**src/rtl/queue_pkg.sv**
```systemverilog
// Shared helpers for the queue family: width derivation and handshake/status bundles.
// Pure declarations; no latency or backpressure of its own.
package queue_pkg;

    function automatic int level_width(input int depth);
        return $clog2(depth + 1);
    endfunction

    // Depth >= 2 always yields at least one pointer bit.
    function automatic int ptr_width(input int depth);
        return (depth > 1) ? $clog2(depth) : 1;
    endfunction

    typedef struct packed {
        logic full;
        logic empty;
        logic almost_full;
        logic almost_empty;
    } q_flags_t;

    typedef struct packed {
        logic wr;
        logic rd;
    } q_xfer_t;

endpackage

```
**src/rtl/level_queue_wrap_counter.sv**
```systemverilog
// Modulo-N pointer counter; counts 0..Modulus-1 and wraps, with synchronous clear.
// Latency: new value one edge after en/clr; no backpressure (clr beats en).
module wrap_counter
    import queue_pkg::*;
#(
    parameter int Modulus = 6,
    localparam int Width  = ptr_width(Modulus)
) (
    input  logic             clk,
    input  logic             rst_n,
    input  logic             clr,
    input  logic             en,
    output logic [Width-1:0] cnt
);

    logic [Width-1:0] cnt_q;
    logic [Width-1:0] cnt_d;

    always_comb begin
        cnt_d = cnt_q;
        if (clr) begin
            cnt_d = '0;
        end else if (en) begin
            cnt_d = (cnt_q == Width'(Modulus - 1)) ? '0 : cnt_q + Width'(1);
        end
    end

    always_ff @(posedge clk or negedge rst_n) begin
        if (!rst_n) begin
            cnt_q <= '0;
        end else begin
            cnt_q <= cnt_d;
        end
    end

    assign cnt = cnt_q;

endmodule

```
**src/rtl/level_queue.sv**
```systemverilog
// First-word-fall-through queue with registered occupancy and threshold flags.
// Latency: write visible on dOUT one edge later; backpressure via dInREQ=!full. LEVEL_QUEUE_ERR_FLAGS_EN adds sticky Overflow/Underflow.
module level_queue
    import queue_pkg::*;
#(
    parameter int BitWidth    = 32,
    parameter int BufferDepth = 6,
    localparam int LevelWidth = level_width(BufferDepth),
    localparam int PtrWidth   = ptr_width(BufferDepth)
) (
    input  logic                  clk,
    input  logic                  rst_n,
    input  logic                  flush,
    output logic                  dInREQ,
    input  logic                  dInACK,
    input  logic [BitWidth-1:0]   dIN,
    output logic                  dOutACK,
    input  logic                  dOutREQ,
    output logic [BitWidth-1:0]   dOUT,
    output logic [LevelWidth-1:0] Level,
    input  logic [LevelWidth-1:0] AlmostFullThr,
    input  logic [LevelWidth-1:0] AlmostEmptyThr,
`ifdef LEVEL_QUEUE_ERR_FLAGS_EN
    input  logic                  err_clr,
    output logic                  Overflow,
    output logic                  Underflow,
`endif
    output logic                  BufferFull,
    output logic                  BufferEmpty,
    output logic                  AlmostFull,
    output logic                  AlmostEmpty
);

    logic [BitWidth-1:0]   mem [BufferDepth];
    logic [LevelWidth-1:0] level_q;
    logic [LevelWidth-1:0] level_d;
    logic [PtrWidth-1:0]   wr_ptr;
    logic [PtrWidth-1:0]   rd_ptr;
    q_flags_t              status;
    q_xfer_t               xfer;

    // Status depends only on the registered level, never on this cycle's handshakes.
    assign status.full         = (level_q == LevelWidth'(BufferDepth));
    assign status.empty        = (level_q == '0);
    assign status.almost_full  = (level_q >= AlmostFullThr);
    assign status.almost_empty = (level_q <= AlmostEmptyThr);

    assign xfer.wr = dInACK  && !status.full  && !flush;
    assign xfer.rd = dOutREQ && !status.empty && !flush;

    always_comb begin
        level_d = level_q;
        if (flush) begin
            level_d = '0;
        end else if (xfer.wr && !xfer.rd) begin
            level_d = level_q + LevelWidth'(1);
        end else if (xfer.rd && !xfer.wr) begin
            level_d = level_q - LevelWidth'(1);
        end
    end

    always_ff @(posedge clk or negedge rst_n) begin
        if (!rst_n) begin
            level_q <= '0;
        end else begin
            level_q <= level_d;
        end
    end

    wrap_counter #(.Modulus(BufferDepth)) u_wr_ptr (
        .clk   (clk),
        .rst_n (rst_n),
        .clr   (flush),
        .en    (xfer.wr),
        .cnt   (wr_ptr)
    );

    wrap_counter #(.Modulus(BufferDepth)) u_rd_ptr (
        .clk   (clk),
        .rst_n (rst_n),
        .clr   (flush),
        .en    (xfer.rd),
        .cnt   (rd_ptr)
    );

    // Storage is deliberately unreset; stale words are masked by the level.
    always_ff @(posedge clk) begin
        if (xfer.wr) begin
            mem[wr_ptr] <= dIN;
        end
    end

    assign dOUT        = mem[rd_ptr];
    assign Level       = level_q;
    assign dInREQ      = !status.full;
    assign dOutACK     = !status.empty;
    assign BufferFull  = status.full;
    assign BufferEmpty = status.empty;
    assign AlmostFull  = status.almost_full;
    assign AlmostEmpty = status.almost_empty;

`ifdef LEVEL_QUEUE_ERR_FLAGS_EN
    logic overflow_q, overflow_d;
    logic underflow_q, underflow_d;

    // Set wins over a same-cycle clear.
    always_comb begin
        overflow_d  = (dInACK && status.full)   || (overflow_q  && !err_clr);
        underflow_d = (dOutREQ && status.empty) || (underflow_q && !err_clr);
    end

    always_ff @(posedge clk or negedge rst_n) begin
        if (!rst_n) begin
            overflow_q  <= 1'b0;
            underflow_q <= 1'b0;
        end else begin
            overflow_q  <= overflow_d;
            underflow_q <= underflow_d;
        end
    end

    assign Overflow  = overflow_q;
    assign Underflow = underflow_q;
`endif

endmodule

```
**config.mk**
```make
export PLATFORM = ihp-sg13g2
export DESIGN_NAME = level_queue
export DESIGN_NICKNAME = d
export VERILOG_FILES = /design/src/rtl/queue_pkg.sv /design/src/rtl/level_queue_wrap_counter.sv /design/src/rtl/level_queue.sv
export SDC_FILE = /design/constraint.sdc
export NUM_CORES = 1
export LEC_CHECK = 0
export BUFFER_PORTS_ARGS = -buffer_cell sg13g2_buf_2
export CAP_MARGIN = 15
export CORE_MARGIN = 20
export CORE_UTILIZATION = 53
export DETAILED_ROUTE_END_ITERATION = 8
export PLACE_DENSITY = 0.88
export SLEW_MARGIN = 10
export SYNTH_ARGS = -nofsm -noshare
export SYNTH_HDL_FRONTEND = slang
export SYNTH_SLANG_ARGS = --single-unit
```
**constraint.sdc**
```tcl
create_clock -name clk -period 1.28 [get_ports clk]
set_input_delay 0.064 -clock clk [delete_from_list [all_inputs] [get_ports clk]]
set_output_delay 0.064 -clock clk [all_outputs]
set_load 0.05 [all_outputs]
```
**ihp-sg13g2_excerpts/config.mk**
```make
# Excerpt of ihp-sg13g2/config.mk
# A value set with ?= is a default, which the design's own settings replace.
export DONT_USE_CELLS += \
sg13g2_lgcp_1 \
sg13g2_sighold \
sg13g2_slgcp_1 \
sg13g2_dfrbp_2
export IO_PLACER_V ?= Metal2
export IO_PLACER_H ?= Metal3
export CORE_MARGIN ?= 17.5
export PLACE_DENSITY ?= 0.65
export MIN_ROUTING_LAYER    ?= Metal2
export MAX_ROUTING_LAYER    ?= Metal5
```
**ihp-sg13g2_excerpts/tech.lef**
```lef
# Excerpt of ihp-sg13g2/lef/sg13g2_tech.lef
LAYER Metal2
  TYPE ROUTING ;
  DIRECTION VERTICAL ;
  PITCH 0.48 ;
  WIDTH 0.20 ;
END Metal2
LAYER Metal3
  TYPE ROUTING ;
  DIRECTION HORIZONTAL ;
  PITCH 0.42 ;
  WIDTH 0.20 ;
END Metal3
LAYER Metal4
  TYPE ROUTING ;
  DIRECTION VERTICAL ;
  PITCH 0.48 ;
  WIDTH 0.20 ;
END Metal4
LAYER Metal5
  TYPE ROUTING ;
  DIRECTION HORIZONTAL ;
  PITCH 0.42 ;
  WIDTH 0.20 ;
END Metal5
# Excerpt of ihp-sg13g2/lef/sg13g2_stdcell.lef
SITE CoreSite
  CLASS CORE ;
  SIZE 0.48 BY 3.78 ;
END CoreSite
```
**ihp-sg13g2_excerpts/setRC.tcl**
```tcl
# Excerpt of ihp-sg13g2/setRC.tcl
# kohm/um and pF/um, for estimates until the routed wires are extracted.
set_layer_rc -layer Metal2 -resistance 2.53519E-03 -capacitance 1.69121E-04
set_layer_rc -layer Metal3 -resistance 1.54329E-03 -capacitance 1.82832E-04
set_layer_rc -layer Metal4 -resistance 6.31424E-04 -capacitance 1.66454E-04
set_layer_rc -layer Metal5 -resistance 6.84051E-04 -capacitance 8.57431E-05
set_wire_rc -signal -resistance 2.07259E-03 -capacitance 1.73072E-04
set_wire_rc -clock -resistance 2.48603E-03 -capacitance 1.44812E-04
```
**ihp-sg13g2_excerpts/cells.lib**
```liberty
/* An excerpt, not the whole library; the values are those that the flow read. Cells: for some kinds
   of gate, the type with the most instances after synthesis (run 1). It also covers part of the
   worst setup path after synthesis (run 1). Some of that path's arcs have their delay table, with
   only the index points near the path's slews and loads. Of an arc's conditions, only those that
   set its delay on the path are kept. Further tables are examples, with their first few index
   points only. Other cells, attributes and tables are omitted. */
/* ihp-sg13g2/lib/sg13g2_stdcell_typ_1p20V_25C.lib */
library (sg13g2_stdcell_typ_1p20V_25C) {
  delay_model : table_lookup;
  capacitive_load_unit (1,pf);
  leakage_power_unit : "1pW";
  time_unit : "1ns";
  voltage_unit : "1V";
  input_threshold_pct_fall : 50;
  input_threshold_pct_rise : 50;
  nom_temperature : 25;
  nom_voltage : 1.2;
  output_threshold_pct_fall : 50;
  output_threshold_pct_rise : 50;
  slew_lower_threshold_pct_fall : 20;
  slew_lower_threshold_pct_rise : 20;
  slew_upper_threshold_pct_fall : 80;
  slew_upper_threshold_pct_rise : 80;
  operating_conditions (sg13g2_stdcell_typ_1p20V_25C) {
    process : 1;
    temperature : 25;
    voltage : 1.2;
  }
  power_lut_template (POWER_7x7ds1) {
    variable_1 : input_transition_time;
    variable_2 : total_output_net_capacitance;
  }
  lu_table_template (TIMING_DELAY_7x7ds1) {
    variable_1 : input_net_transition;
    variable_2 : total_output_net_capacitance;
  }
  power_lut_template (passive_POWER_7x1ds1) {
    variable_1 : input_transition_time;
  }
  cell (sg13g2_a21oi_1) {
    area : 9.072;
    cell_leakage_power : 114.477;
    pin (Y) {
      direction : "output";
      function : "!((A1*A2)+B1)";
    }
    pin (A1) {
      direction : "input";
      capacitance : 0.00301392;
    }
    pin (A2) {
      direction : "input";
      capacitance : 0.00304949;
    }
    pin (B1) {
      direction : "input";
      capacitance : 0.00287829;
    }
  }
  cell (sg13g2_buf_8) {
    area : 23.5872;
    pin (X) {
      direction : "output";
      function : "A";
      timing () {
        related_pin : "A";
        timing_sense : positive_unate;
        timing_type : combinational;
        cell_fall (TIMING_DELAY_7x7ds1) {
          index_1 ("0.0966, 0.174, 0.3294");
          index_2 ("0.001, 0.1872, 0.312");
          values ( \
            "0.100198, 0.166951, 0.202729", \
            "0.124937, 0.193854, 0.229647", \
            "0.160674, 0.234479, 0.270332" \
          );
        }
      }
    }
    pin (A) {
      direction : "input";
      capacitance : 0.00856578;
    }
  }
  cell (sg13g2_dfrbpq_1) {
    area : 48.9888;
    cell_leakage_power : 510.516;
    pin (Q) {
      direction : "output";
      function : "IQ";
      timing () {
        related_pin : "CLK";
        timing_sense : non_unate;
        timing_type : rising_edge;
        cell_fall (TIMING_DELAY_7x7ds1) {
          index_1 ("0.0186, 0.0966");
          index_2 ("0.039, 0.0648, 0.108");
          values ( \
            "0.243731, 0.300859, 0.396453", \
            "0.281603, 0.338701, 0.434144" \
          );
        }
      }
    }
    pin (CLK) {
      direction : "input";
      capacitance : 0.00276968;
      internal_power () {
        rise_power (passive_POWER_7x1ds1) {
          index_1 ("0.0186, 0.0966");
          values ( \
            "0.0110468, 0.0106605" \
          );
        }
      }
    }
    pin (D) {
      direction : "input";
      capacitance : 0.00141962;
    }
    pin (RESET_B) {
      direction : "input";
      capacitance : 0.00508666;
    }
    ff (IQ,IQN) {
      clear : "RESET_B'";
      clocked_on : "CLK";
      next_state : "D";
    }
  }
  cell (sg13g2_inv_1) {
    area : 5.4432;
    pin (Y) {
      direction : "output";
      function : "!(A)";
      timing () {
        related_pin : "A";
        timing_sense : negative_unate;
        timing_type : combinational;
        cell_fall (TIMING_DELAY_7x7ds1) {
          index_1 ("0.3294, 0.6408, 1.263");
          index_2 ("0.039, 0.0648, 0.108");
          values ( \
            "0.259958, 0.33725, 0.447722", \
            "0.355484, 0.457674, 0.59548", \
            "0.493138, 0.633677, 0.820791" \
          );
        }
      }
    }
    pin (A) {
      direction : "input";
      capacitance : 0.00286745;
    }
  }
  cell (sg13g2_mux2_1) {
    area : 18.144;
    cell_leakage_power : 246.339;
    pin (X) {
      direction : "output";
      function : "(!S*A0)+(S*A1)";
      timing () {
        related_pin : "S";
        timing_sense : negative_unate;
        timing_type : combinational;
        when : "(A0 * !A1)";
        cell_fall (TIMING_DELAY_7x7ds1) {
          index_1 ("0.0966, 0.174");
          index_2 ("0.001, 0.0234");
          values ( \
            "0.171992, 0.237997", \
            "0.193266, 0.259153" \
          );
        }
      }
      internal_power () {
        related_pin : "S";
        rise_power (POWER_7x7ds1) {
          index_1 ("0.0186, 0.0966, 0.174");
          index_2 ("0.001, 0.0234");
          values ( \
            "0.00907677, 0.00945737", \
            "0.00898543, 0.00934673", \
            "0.00895423, 0.00924473" \
          );
        }
      }
    }
    pin (A0) {
      direction : "input";
      capacitance : 0.00278055;
    }
    pin (A1) {
      direction : "input";
      capacitance : 0.00288461;
    }
    pin (S) {
      direction : "input";
      capacitance : 0.00505031;
    }
  }
  cell (sg13g2_nand3_1) {
    area : 9.072;
    pin (Y) {
      direction : "output";
      function : "!(A*B*C)";
      timing () {
        related_pin : "C";
        timing_sense : negative_unate;
        timing_type : combinational;
        cell_rise (TIMING_DELAY_7x7ds1) {
          index_1 ("0.174, 0.3294");
          index_2 ("0.001, 0.0234");
          values ( \
            "0.0792797, 0.175198", \
            "0.102656, 0.231595" \
          );
        }
      }
    }
    pin (A) {
      direction : "input";
      capacitance : 0.00287977;
    }
    pin (B) {
      direction : "input";
      capacitance : 0.00300949;
    }
    pin (C) {
      direction : "input";
      capacitance : 0.00297917;
    }
  }
  cell (sg13g2_nor2b_1) {
    area : 9.072;
    pin (Y) {
      direction : "output";
      function : "!(A+!B_N)";
      timing () {
        related_pin : "B_N";
        timing_sense : positive_unate;
        timing_type : combinational;
        cell_fall (TIMING_DELAY_7x7ds1) {
          index_1 ("0.0186, 0.0966");
          index_2 ("0.001, 0.0234");
          values ( \
            "0.0589287, 0.112919", \
            "0.0923238, 0.147495" \
          );
        }
      }
    }
    pin (A) {
      direction : "input";
      capacitance : 0.00292348;
    }
    pin (B_N) {
      direction : "input";
      capacitance : 0.00226593;
    }
  }
  cell (sg13g2_nor3_1) {
    area : 9.072;
    pin (Y) {
      direction : "output";
      function : "!(A+B+C)";
      timing () {
        related_pin : "A";
        timing_sense : negative_unate;
        timing_type : combinational;
        cell_rise (TIMING_DELAY_7x7ds1) {
          index_1 ("0.0186, 0.0966");
          index_2 ("0.039, 0.0648");
          values ( \
            "0.412142, 0.637529", \
            "0.439952, 0.666129" \
          );
        }
      }
    }
    pin (A) {
      direction : "input";
      capacitance : 0.00301098;
    }
    pin (B) {
      direction : "input";
      capacitance : 0.00302226;
    }
    pin (C) {
      direction : "input";
      capacitance : 0.00289876;
    }
  }
}
```
# The excerpt's cells in the synthesized netlist (run 1)
[synth_cell_usage]
columns = ["lib_cell", "n", "area_um2"]
rows = [
  ["dfrbpq_1", 201, 9846.7],
  ["mux2_1", 131, 2376.9],
  ["a21oi_1", 69, 626.0],
  ["nor2b_1", 41, 372.0],
  ["buf_8", 12, 283.0],
  ["inv_1", 9, 49.0],
  ["nand3_1", 5, 45.4],
  ["nor3_1", 5, 45.4],
  ["other types (20)", 209, 3476.3],
  ["all cells", 682, 17120.6],
]

# Slew, load and delay along the worst setup path after synthesis (run 1)
# Ideal clock, no wire load.
[synth_launch]
path_type = "register to register"
launch_clock_arrival_ns = 0.0000
[synth_path_arcs]
columns = ["lib_cell", "arc", "edge_in_out", "input_transition_ns", "fanout", "load_pF", "arc_delay_ns", "out_arrival_ns"]
rows = [
  ["dfrbpq_1", "CLK to Q", "rise to fall", 0.0000, 2, 0.0584, 0.2777, 0.2777],
  ["buf_8", "A to X", "fall to fall", 0.1830, 10, 0.0322, 0.1386, 0.4163],
  ["nor3_1", "A to Y", "fall to rise", 0.0340, 2, 0.0529, 0.5393, 0.9556],
  ["inv_1", "A to Y", "rise to fall", 0.6791, 3, 0.0557, 0.4317, 1.3873],
  ["nand3_1", "C to Y", "fall to rise", 0.3159, 3, 0.0107, 0.1552, 1.5425],
  ["mux2_1", "S to X", "rise to fall", 0.1182, 1, 0.0022, 0.1816, 1.7241],
  ["nor2b_1", "B_N to Y", "fall to fall", 0.0347, 1, 0.0014, 0.0668, 1.7909],
]
[synth_path_end]
arrival_time_ns = 1.7909
required_time_ns = 1.1624
setup_slack_ns = -0.6285

==> metrics, run 1 <==
Multi-input gate area=0.00687 mm^2; actual slew at the worst max-slew pin=0.234 ns; Reg area=0.00986 mm^2; period utilisation layout=approximately 100%; count leader, synth=dfrbpq_1; post-synth top area cell=dfrbpq_1; first-pass GRT wire length=45.5 mm; synthesized area per cell=about 25 um^2; share of layout cells above drive strength 1=29.0%; max-fanout violation count=0; vias in the first global route=roughly 6500; worst skew pair latency=0.30 ns; Seq cells post-synth=approximately 200; Peak VDD IR=27.0 mV; Fillers=1183; synth cell count leaders=dfrbpq_1 (201), mux2_1 (131), a21oi_1 (69); post-synth top area share=57.5%; final slew viol count=0; port bufs=83; cells after synthesis=682; Hold Crit Class=in -> reg; Cell Pwr Density=about 850 mW/mm^2; Layout area overhead=31.3%; CP Capture Type=primary output; Cell Area, Synth=between 0.015 and 0.02 mm^2; Unique masters post-synth=28; max-cap violations=0; synth top area cells=dfrbpq_1 (58%), mux2_1 (14%), mux2_2 (7.5%); Clock Skew=roughly 0.010 ns; Layout Nets=roughly 1100; clock transition at the registers of the reported paths=0.03 ns; Initial Util=54.8%; core box area=about 0.031 mm^2; Final Hold Vio Count=0; WP data arrival=about 1.2 ns; number of tapcells=0; DIE AREA=between 0.04 and 0.05 mm^2; Fmax=785 MHz; Final ANT Viol Nets=0; Clock Sinks=201; total track usage=8.03%; RSZ-0062 raised after global routing=yes; wire per inst=28.6 um; fin crit period=1.27 ns; CTS Buf Count=31; Die Y-Extent=220 um; status=finished, final reports clean; Pleak=between 700 and 800 nW; global route overflow=0; largest net degree at the start of global routing=9; synth warn=1; required time worst endpoint=1.22 ns; GP Congestion=0.513; overall power=19.2 mW; ys flop type=dfrbpq_1; startpoint types=register; DRC violations left=0; HPWL Detailed=21.1 mm; Post-Route Setup TNS=0 ns; Max clock buf depth=3; via count=just under 6000; slew margin rel.=between 90 and 100%; TritonCTS clock tree=built; Die W=220 um; initial drt markers=~230; Final setup viols=0; Setup CP Type=reg -> out; vias per cell=5.65; # IOs=84; 1st-pass router iterations=4; number of core rows=46; CTS root buffer=buf_8; initial antenna violation count=0; sequential share of the synthesized area=a little under three fifths; ANT cells=0; # H-tree levels=2; WL final=30.2 mm; CP max FO=8
per-layer routing:
layer   GRT usage (%)  vias up  wire length (um)
Metal5              0        -                 0
Metal4              0        0               423
Metal2           20.9     2712             17400
Metal1              -     3195                 -
Metal3           12.2       58             12400
path summary, 6_finish.rpt:
check	end	slack [ns]	from	cells past startpoint
max in group asynchronous	u_rd_ptr.cnt[1]	0.71	rst_n	3
max reg2reg	mem[0][5]	0.06	Level[2]	5
min reg2reg	mem[4][12]	0.31	mem[4][12]	1
min	mem[2][25]	0.01	dIN[25]	2
max	dOUT[22]	0.006	u_rd_ptr.cnt[0]	6
min in group asynchronous	Level[2]	0.29	rst_n	2
flip-flops by register name (all words and copies together) (netlist names):
| register | count |
|---|---|
| u_wr_ptr.cnt | 3 |
| mem | 192 |
| u_rd_ptr.cnt | 3 |
| Level | 3 |
kinds of logic after synthesis:
| kind of cell | count (synthesis) | share of synthesized area, % |
|---|---|---|
| DFF | 201 | 57.5 |
| other | 1 | 0.0424 |
| buffers and inverters | 62 | 3.93 |
| AOI/OAI and AO/OA | 75 | 4.03 |
| xor gates and xnor gates | 3 | 0.254 |
| and+or+nand+nor | 113 | 5.77 |
| muxes | 227 | 28.5 |
what timing repair did:
action                                  in CTS  in global routing
endpoints found under the hold margin       61                  4
endpoints found under the setup margin      34                145
pin swaps                                    0                  5
hold buffers                                27                  2
setup buffers                                3                  1
resized for setup                           58                106
area by class of cell:
cell class | count | area share [%]
tie | 192 | 6.20
inverter | 9 | 0.226
clock buffer | 34 | 6.38
sequential | 201 | 43.8
timing repair buffer | 201 | 12.8
clock inverter | 1 | 0.0242
multi-input combinational | 418 | 30.5
power by group:
part	internal, mW	switching [mW]
Sequential	10.1	0.440
Clock	3.56	1.81
Combinational	1.80	1.42
Total	15.5	3.67
layout by cell type (no fill, tap or decap), types with 29 or more instances in the layout:
cell	count
a21oi_1	38
a21oi_2	31
buf_1	32
buf_16	33
buf_2	71
buf_8	49
dfrbpq_1	195
dlygate4sd3_1	29
mux2_1	131
mux2_2	64
mux4_1	32
nor2b_1	37
tiehi	192
worst max-delay path, cell delays in order (launching register included):
cell and delay, ns:
dfrbpq_2 0.20, buf_8 0.11, buf_16 0.09, mux4_1 0.26, nor2_2 0.08, a21oi_2 0.05
buf_8 0.11
stage by stage:
stage,instances,util (%),hold slack [ns],setup WS [ns],instance area [um^2]
after CTS,1053,69.8,0.0000136,-0.00943,21800
final,1056,72.0,0.0115,0.00609,22500
after floorplan,873,-,0.161,-0.121,18600
after global routing,1056,72.0,0.00206,-0.0712,22500
after global placement,988,62.7,0.216,0.0841,19600
after detailed placement,988,62.7,0.221,0.0520,19600
Power figures use the tool's default switching activity.
==> run 2: changes to the inputs <==
ABC_AREA = 1   (was not set)
PLACE_DENSITY = 0.87   (was 0.88)
==> run 2 against run 1 <==
Net effect: the flow now finishes with violations (negative setup slack); hold slack improved by 0.017 ns; flip-flop and latch count stayed put; non-clock buffer count is 37 higher; synthesized cell count rose by 47%; wire length rose by 17%; design area fell by 2.2%; sequential power grew 11%; final cell count grew 32%; power grew 28%; global-route usage increased by 1.2 points.
==> metrics, run 2 <==
max reg flops=192 (unchanged); sequential share of the synthesized area=56.4% (was 57.5%); CP max FO=4 (was 8); Max clock buf depth=3 (unchanged); global route overflow=0 (unchanged); Final Hold Vio Count=0 (unchanged); core box area=0.0321 mm^2 (was 0.0312 mm^2); final slew viol count=0 (unchanged); Cell Pwr Density=1120 mW/mm^2 (was 853 mW/mm^2); Die W=221 um (was 220 um); Biggest register=mem (unchanged); 1st-pass router iterations=5 (was 4); number of core rows=47 (was 46); max-cap violations=0 (unchanged); Seq pwr share=48.0% (was 55.2%); synth top area cells=dfrbpq_1 (56%), o21ai_1 (11%), nand2_1 (8.9%) (was dfrbpq_1 (58%), mux2_1 (14%), mux2_2 (7.5%)); synthesized area per cell=17.4 um^2 (was 25.1 um^2); vias per cell=5.85 (was 5.65); port bufs=83 (unchanged); Pleak=819 nW (was 763 nW); Peak VDD IR=23.4 mV (was 27.0 mV); Final setup viols=29 (was 0); number of tapcells=0 (unchanged); Crit-path slowest cell=dfrbpq_2 (was mux4_1); ANT cells=0 (unchanged); combinational share of power=30.2% (was 16.8%); WHS=0.0281 ns (was 0.0115 ns); P_sw=6.65 mW (was 3.67 mW); synth warn=1 (unchanged); Seq cells post-synth=201 (unchanged); CTS root buffer=buf_8 (unchanged); dpl ws=-0.0169 ns (was 0.0520 ns); status=finished, violations left (was finished, final reports clean); Initial Util=54.3% (was 54.8%); actual slew at the worst max-slew pin=0.261 ns (was 0.234 ns); required time worst endpoint=1.22 ns (about the same); Layout area overhead=26.1% (was 31.3%); P_int=17.9 mW (was 15.5 mW); # H-tree levels=2 (unchanged); DRC violations left=0 (unchanged); Clock Sinks=201 (unchanged); startpoint types=register (unchanged); largest net degree at the start of global routing=9 (unchanged); CTS Buf Count=31 (unchanged); post-synth top area cell=dfrbpq_1 (unchanged); count leader, synth=nand2_1 (was dfrbpq_1); setup ws final=-0.0978 ns (was 0.00609 ns); initial antenna violation count=0 (unchanged); CP Cell Sequence=inv_4, nor2_2, buf_2, buf_8, buf_8, buf_1, a221oi_1, a22oi_1, buf_8 (was buf_8, buf_16, mux4_1, nor2_2, a21oi_2, buf_8); Unique masters post-synth=25 (was 28); CP Capture Type=primary output (unchanged); overall power=24.6 mW (was 19.2 mW); Clock Skew=0.00410 ns (was 0.0101 ns); switch share=27.1% (was 19.1%); clock transition at the registers of the reported paths=0.03 ns (about the same); clock power share=21.8% (was 28.0%); synth cell count leaders=nand2_1 (214), o21ai_1 (202), dfrbpq_1 (201) (was dfrbpq_1 (201), mux2_1 (131), a21oi_1 (69)); most frequent cells in the layout=nand2_1 (213), o21ai_1 (202), dfrbpq_1 (196) (was dfrbpq_1 (195), tiehi (192), mux2_1 (131)); Layout Nets=1430 (was 1097); worst skew pair latency=0.30 ns (about the same); share of layout cells above drive strength 1=17.6% (was 29.0%); Cell Area, Synth=0.0174 mm^2 (was 0.0171 mm^2); # IOs=84 (unchanged); Die Y-Extent=221 um (was 220 um); Final ANT Viol Nets=0 (unchanged); first-pass GRT wire length=53.7 mm (was 45.5 mm); WP data arrival=1.31 ns (was 1.21 ns); vias in the first global route=7819 (was 6475); via count=8120 (was 5965); post-synth top area share=56.4% (was 57.5%); WL final=35.3 mm (was 30.2 mm); initial drt markers=541 (was 227); HPWL Detailed=25.1 mm (was 21.1 mm); most common cell type on the critical path=buf_8 (unchanged); wire per inst=25.4 um (was 28.6 um); cells after synthesis=1002 (was 682); period utilisation layout=108% (was 99.5%); max-fanout violation count=0 (unchanged); slew margin rel.=89.6% (was 90.7%); violated checks=negative setup slack; GP Congestion=0.491 (was 0.513); Hold Crit Class=in -> reg (unchanged); DIE AREA=0.0490 mm^2 (was 0.0483 mm^2); CP peak stage delay=0.21 ns (was 0.26 ns); TritonCTS clock tree=built (unchanged); total track usage=9.26% (was 8.03%); most common cell after layout, fill and taps aside=nand2_1 (was dfrbpq_1); Setup CP Type=reg -> out (unchanged); Fmax=726 MHz (was 785 MHz); RSZ-0062 raised after global routing=yes (unchanged); fin crit period=1.38 ns (was 1.27 ns); ys flop type=dfrbpq_1 (unchanged)
run 2: changes by cell type in the layout (fill, tap and decap cells not counted), moves of 34 or more:
cell / before / now
o21ai_1: 3 / 202
nand2b_1: 4 / 65
nand3_1: 5 / 39
mux2_2: 64 / 0
buf_1: 32 / 69
inv_1: 9 / 49
a22oi_1: 2 / 36
nand2_1: 7 / 213
nor2b_1: 37 / 0
mux2_1: 131 / 0
run 2: metrics by stage:
| stage | setup TNS [ns] | util (%) | std cells | area [um^2] |
|---|---|---|---|---|
| 2_1_floorplan | -0.433 | - | 1193 | 18800 |
| 3_3_place_gp | 0 | 60.6 | 1333 | 19500 |
| 3_5_place_dp | -0.0743 | 60.6 | 1333 | 19500 |
| 4_1_cts | -1.57 | 67.2 | 1377 | 21600 |
| 5_1_grt | -4.41 | 68.4 | 1389 | 22000 |
| 6_report | -1.24 | 68.4 | 1389 | 22000 |
run 2: cells by family (layout without fill, tap and decap cells):
logic type	Yosys count	after routing	synth area share, %
xor gates and xnor gates	1	1	0.0832
buffers and inverters	131	327	9.24
and+or+nand+nor	358	358	16.7
other	1	192	0.0416
DFF	201	201	56.4
AOI/OAI and AO/OA	310	310	17.5
run 2: layer usage:
metal	global-route usage, %	vias up	wire length, um
Metal4	0.299	4	1930
Metal1	-	4158	-
Metal2	24.9	3631	19500
Metal3	13.2	327	13800
Metal5	0	-	9
run 2: area by class of cell:
cell class,count,area (um^2)
tie,192,1390
clock buffer,34,1430
timing repair buffer,238,2990
inverter,54,327
fill,1403,10200
multi-input combinational,669,5990
sequential,201,9860
clock inverter,1,5.44
run 2: worst paths after layout:
path / startpoint / depth (start not counted) / slack (ns) / endpoint
worst min register to register: mem[0][0] / 2 / 0.29 / mem[0][0]
worst max register to register: Level[1] / 9 / 0.01 / mem[2][8]
max in group asynchronous: rst_n / 3 / 0.63 / u_rd_ptr.cnt[2]
worst min-delay path: flush / 4 / 0.03 / Level[0]
worst max-delay path: u_rd_ptr.cnt[1] / 9 / -0.1 / dOUT[24]
min in group asynchronous: rst_n / 2 / 0.33 / Level[0]
run 2: repair_timing:
action | 4_1_cts | 5_1_grt
hold buffers | 1 | 0
gates resized for setup | 94 | 49
endpoints found under the hold margin | 1 | 0
endpoints found under the setup margin | 82 | 146
setup buffers | 8 | 15
pin swaps | 20 | 36
run 2: power by group through the flow:
stage                     Sequential, mW  Combinational, mW  Clock, mW
final                               11.8               7.41       5.36
after CTS                           11.8               6.99       5.39
after floorplan                     11.6               4.26          0
after global placement              11.7               5.65          0
after detailed placement            11.8               5.83          0
after global routing                11.9               7.99       5.62
run 2: worst max-delay path: cells and delay by family (launching register included):
family | cells | cell delay (ns)
AOI/OAI and AO/OA | 2 | 0.29
buffers and inverters | 6 | 0.47
DFF | 1 | 0.21
and+or+nand+nor | 1 | 0.03
==> run 3: changes to the inputs <==
REMOVE_ABC_BUFFERS = 1   (was not set)
==> run 3 against run 2 <==
Net effect: the run still ends with negative setup slack unresolved; power is 1.2% lower; clock power about the same; setup slack better by 0.020 ns; hold slack got worse by 0.0068 ns; core utilization is 0.80 points lower; non-clock buffer count down 2; critical path depth decreased by 2; fmax is 1.5% higher; design area shrank 1.2%; largest cell class unchanged; highest routed layer unchanged.
==> metrics, run 3 (synthesized netlist as in run 2, its figures left out) <==
first-pass GRT wire length=53.9 mm (was 53.7 mm); fin crit period=1.36 ns (was 1.38 ns); Final Util=67.6% (was 68.4%); Clock Sinks=201 (unchanged); number of core rows=47 (unchanged); Cell Pwr Density=1120 mW/mm^2 (about the same); Biggest register=mem (unchanged); final slew viol count=0 (unchanged); max-fanout violation count=0 (unchanged); TritonCTS clock tree=built (unchanged); CTS root buffer=buf_8 (unchanged); initial drt markers=487 (was 541); wire per inst=25.3 um (was 25.4 um); Final Hold Vio Count=0 (unchanged); share of layout cells above drive strength 1=16.5% (was 17.6%); worst skew pair latency=0.30 ns (about the same); Hold Crit Class=in -> reg (unchanged); Max clock buf depth=3 (unchanged); global route overflow=0 (unchanged); P_int=17.7 mW (was 17.9 mW); most common cell after layout, fill and taps aside=nand2_1 (unchanged); Seq pwr share=48.5% (was 48.0%); Clock Skew=0.00705 ns (was 0.00410 ns); Final setup viols=25 (was 29); number of tapcells=0 (unchanged); clock transition at the registers of the reported paths=0.03 ns (about the same); CP max FO=8 (was 4); CP Capture Type=primary output (unchanged); Pleak=825 nW (was 819 nW); # IOs=84 (unchanged); WL final=35.1 mm (was 35.3 mm); initial antenna violation count=0 (unchanged); max-cap violations=0 (unchanged); Die Y-Extent=221 um (unchanged); core box area=0.0321 mm^2 (unchanged); slew margin rel.=91.8% (was 89.6%); ANT cells=0 (unchanged); violated checks=negative setup slack (unchanged); switch share=27.2% (was 27.1%); status=finished, violations left (unchanged); dpl ws=-0.00361 ns (was -0.0169 ns); P_sw=6.60 mW (was 6.65 mW); CTS Buf Count=31 (unchanged); GP Congestion=0.495 (was 0.491); DIE AREA=0.0490 mm^2 (unchanged); WP data arrival=1.29 ns (was 1.31 ns); Post-Route Setup TNS=-0.573 ns (was -1.24 ns); via count=8168 (was 8120); 1st-pass router iterations=5 (unchanged); Initial Util=54.3% (unchanged); max reg flops=192 (unchanged); actual slew at the worst max-slew pin=0.205 ns (was 0.261 ns); HPWL Detailed=25.4 mm (was 25.1 mm); port bufs=83 (unchanged); Fmax=737 MHz (was 726 MHz); Layout area overhead=24.6% (was 26.1%); most frequent cells in the layout=nand2_1 (213), o21ai_1 (202), dfrbpq_1 (199) (was nand2_1 (213), o21ai_1 (202), dfrbpq_1 (196)); Cells after DPL=1335 (was 1333); Peak VDD IR=16.4 mV (was 23.4 mV); Setup CP Type=reg -> out (unchanged); Final ANT Viol Nets=0 (unchanged); period utilisation layout=106% (was 108%); largest net degree at the start of global routing=9 (unchanged); non-filler instance count after layout=1387 (was 1389); # H-tree levels=2 (unchanged); total track usage=9.28% (was 9.26%); DRC violations left=0 (unchanged); combinational share of power=29.3% (was 30.2%); RSZ-0062 raised after global routing=yes (unchanged); setup ws final=-0.0775 ns (was -0.0978 ns); vias per cell=5.89 (was 5.85); vias in the first global route=8201 (was 7819); required time worst endpoint=1.22 ns (about the same); Layout Nets=1428 (was 1430); Die W=221 um (unchanged); startpoint types=register (unchanged); clock power share=22.2% (was 21.8%)
-- run 3: worst max-delay path, cell delays in order, from the launching register on --
cell	delay (ns)
dfrbpq_2	0.20
buf_2	0.09
nand2_2	0.04
inv_4	0.06
buf_4	0.10
a221oi_1	0.20
a22oi_1	0.17
buf_8	0.13
-- run 3: per-layer routing --
metal / vias to the layer above / track usage (%) / routed length, um
Metal4: 2 / 0.335 / 1720
Metal5: - / 0 / 2
Metal2: 3737 / 23.1 / 18400
Metal3: 282 / 14.7 / 15000
Metal1: 4147 / - / -
-- run 3: path summary, 6_finish.rpt --
| path | startpoint | end | slack (ns) | cells after the start |
|---|---|---|---|---|
| max in group asynchronous | rst_n | u_rd_ptr.cnt[1] | 0.68 | 3 |
| setup reg to reg | Level[2] | mem[3][8] | 0.04 | 8 |
| hold / removal | flush | Level[0] | 0.02 | 4 |
| hold reg to reg | mem[1][18] | mem[1][18] | 0.29 | 2 |
| min in group asynchronous | rst_n | Level[1] | 0.33 | 2 |
| setup / recovery | u_rd_ptr.cnt[1] | dOUT[10] | -0.08 | 7 |
-- run 3: repair_timing --
| item | 4_1_cts | 5_1_grt |
|---|---|---|
| hold endpoints to repair | 3 | 0 |
| endpoints found under the setup margin | 39 | 84 |
| pin swaps | 26 | 24 |
| hold buffers | 1 | 0 |
| setup buffers | 10 | 6 |
| gates resized for setup | 98 | 28 |
-- run 3: layout make-up --
| type | count | area (um^2) |
|---|---|---|
| Clock buffer | 34 | 1430 |
| Clock inverter | 1 | 5.44 |
| Fill cell | 1436 | 10400 |
| Inverter | 54 | 318 |
| Multi-Input combinational cell | 669 | 5990 |
| Sequential cell | 201 | 9850 |
| Tie cell | 192 | 1390 |
| Timing Repair Buffer | 236 | 2750 |
-- run 3: power groups by stage --
stage               clock network [mW]  registers [mW]  logic (mW)
floorplan                            0            11.8        3.88
global placement                     0            11.7        5.69
detailed placement                   0            11.8        5.86
CTS                               5.37            11.7        6.85
global route                      5.60            11.9        7.70
finish                            5.38            11.8        7.12
-- run 3: through the flow --
step	hold slack [ns]	instance area, um^2	total power, mW
after floorplan	0.161	17500	15.7
after global placement	0.266	19500	17.4
after detailed placement	0.264	19500	17.6
after CTS	0.0000205	21500	24.0
after global routing	0.0114	21700	25.2
final	0.0213	21700	24.3
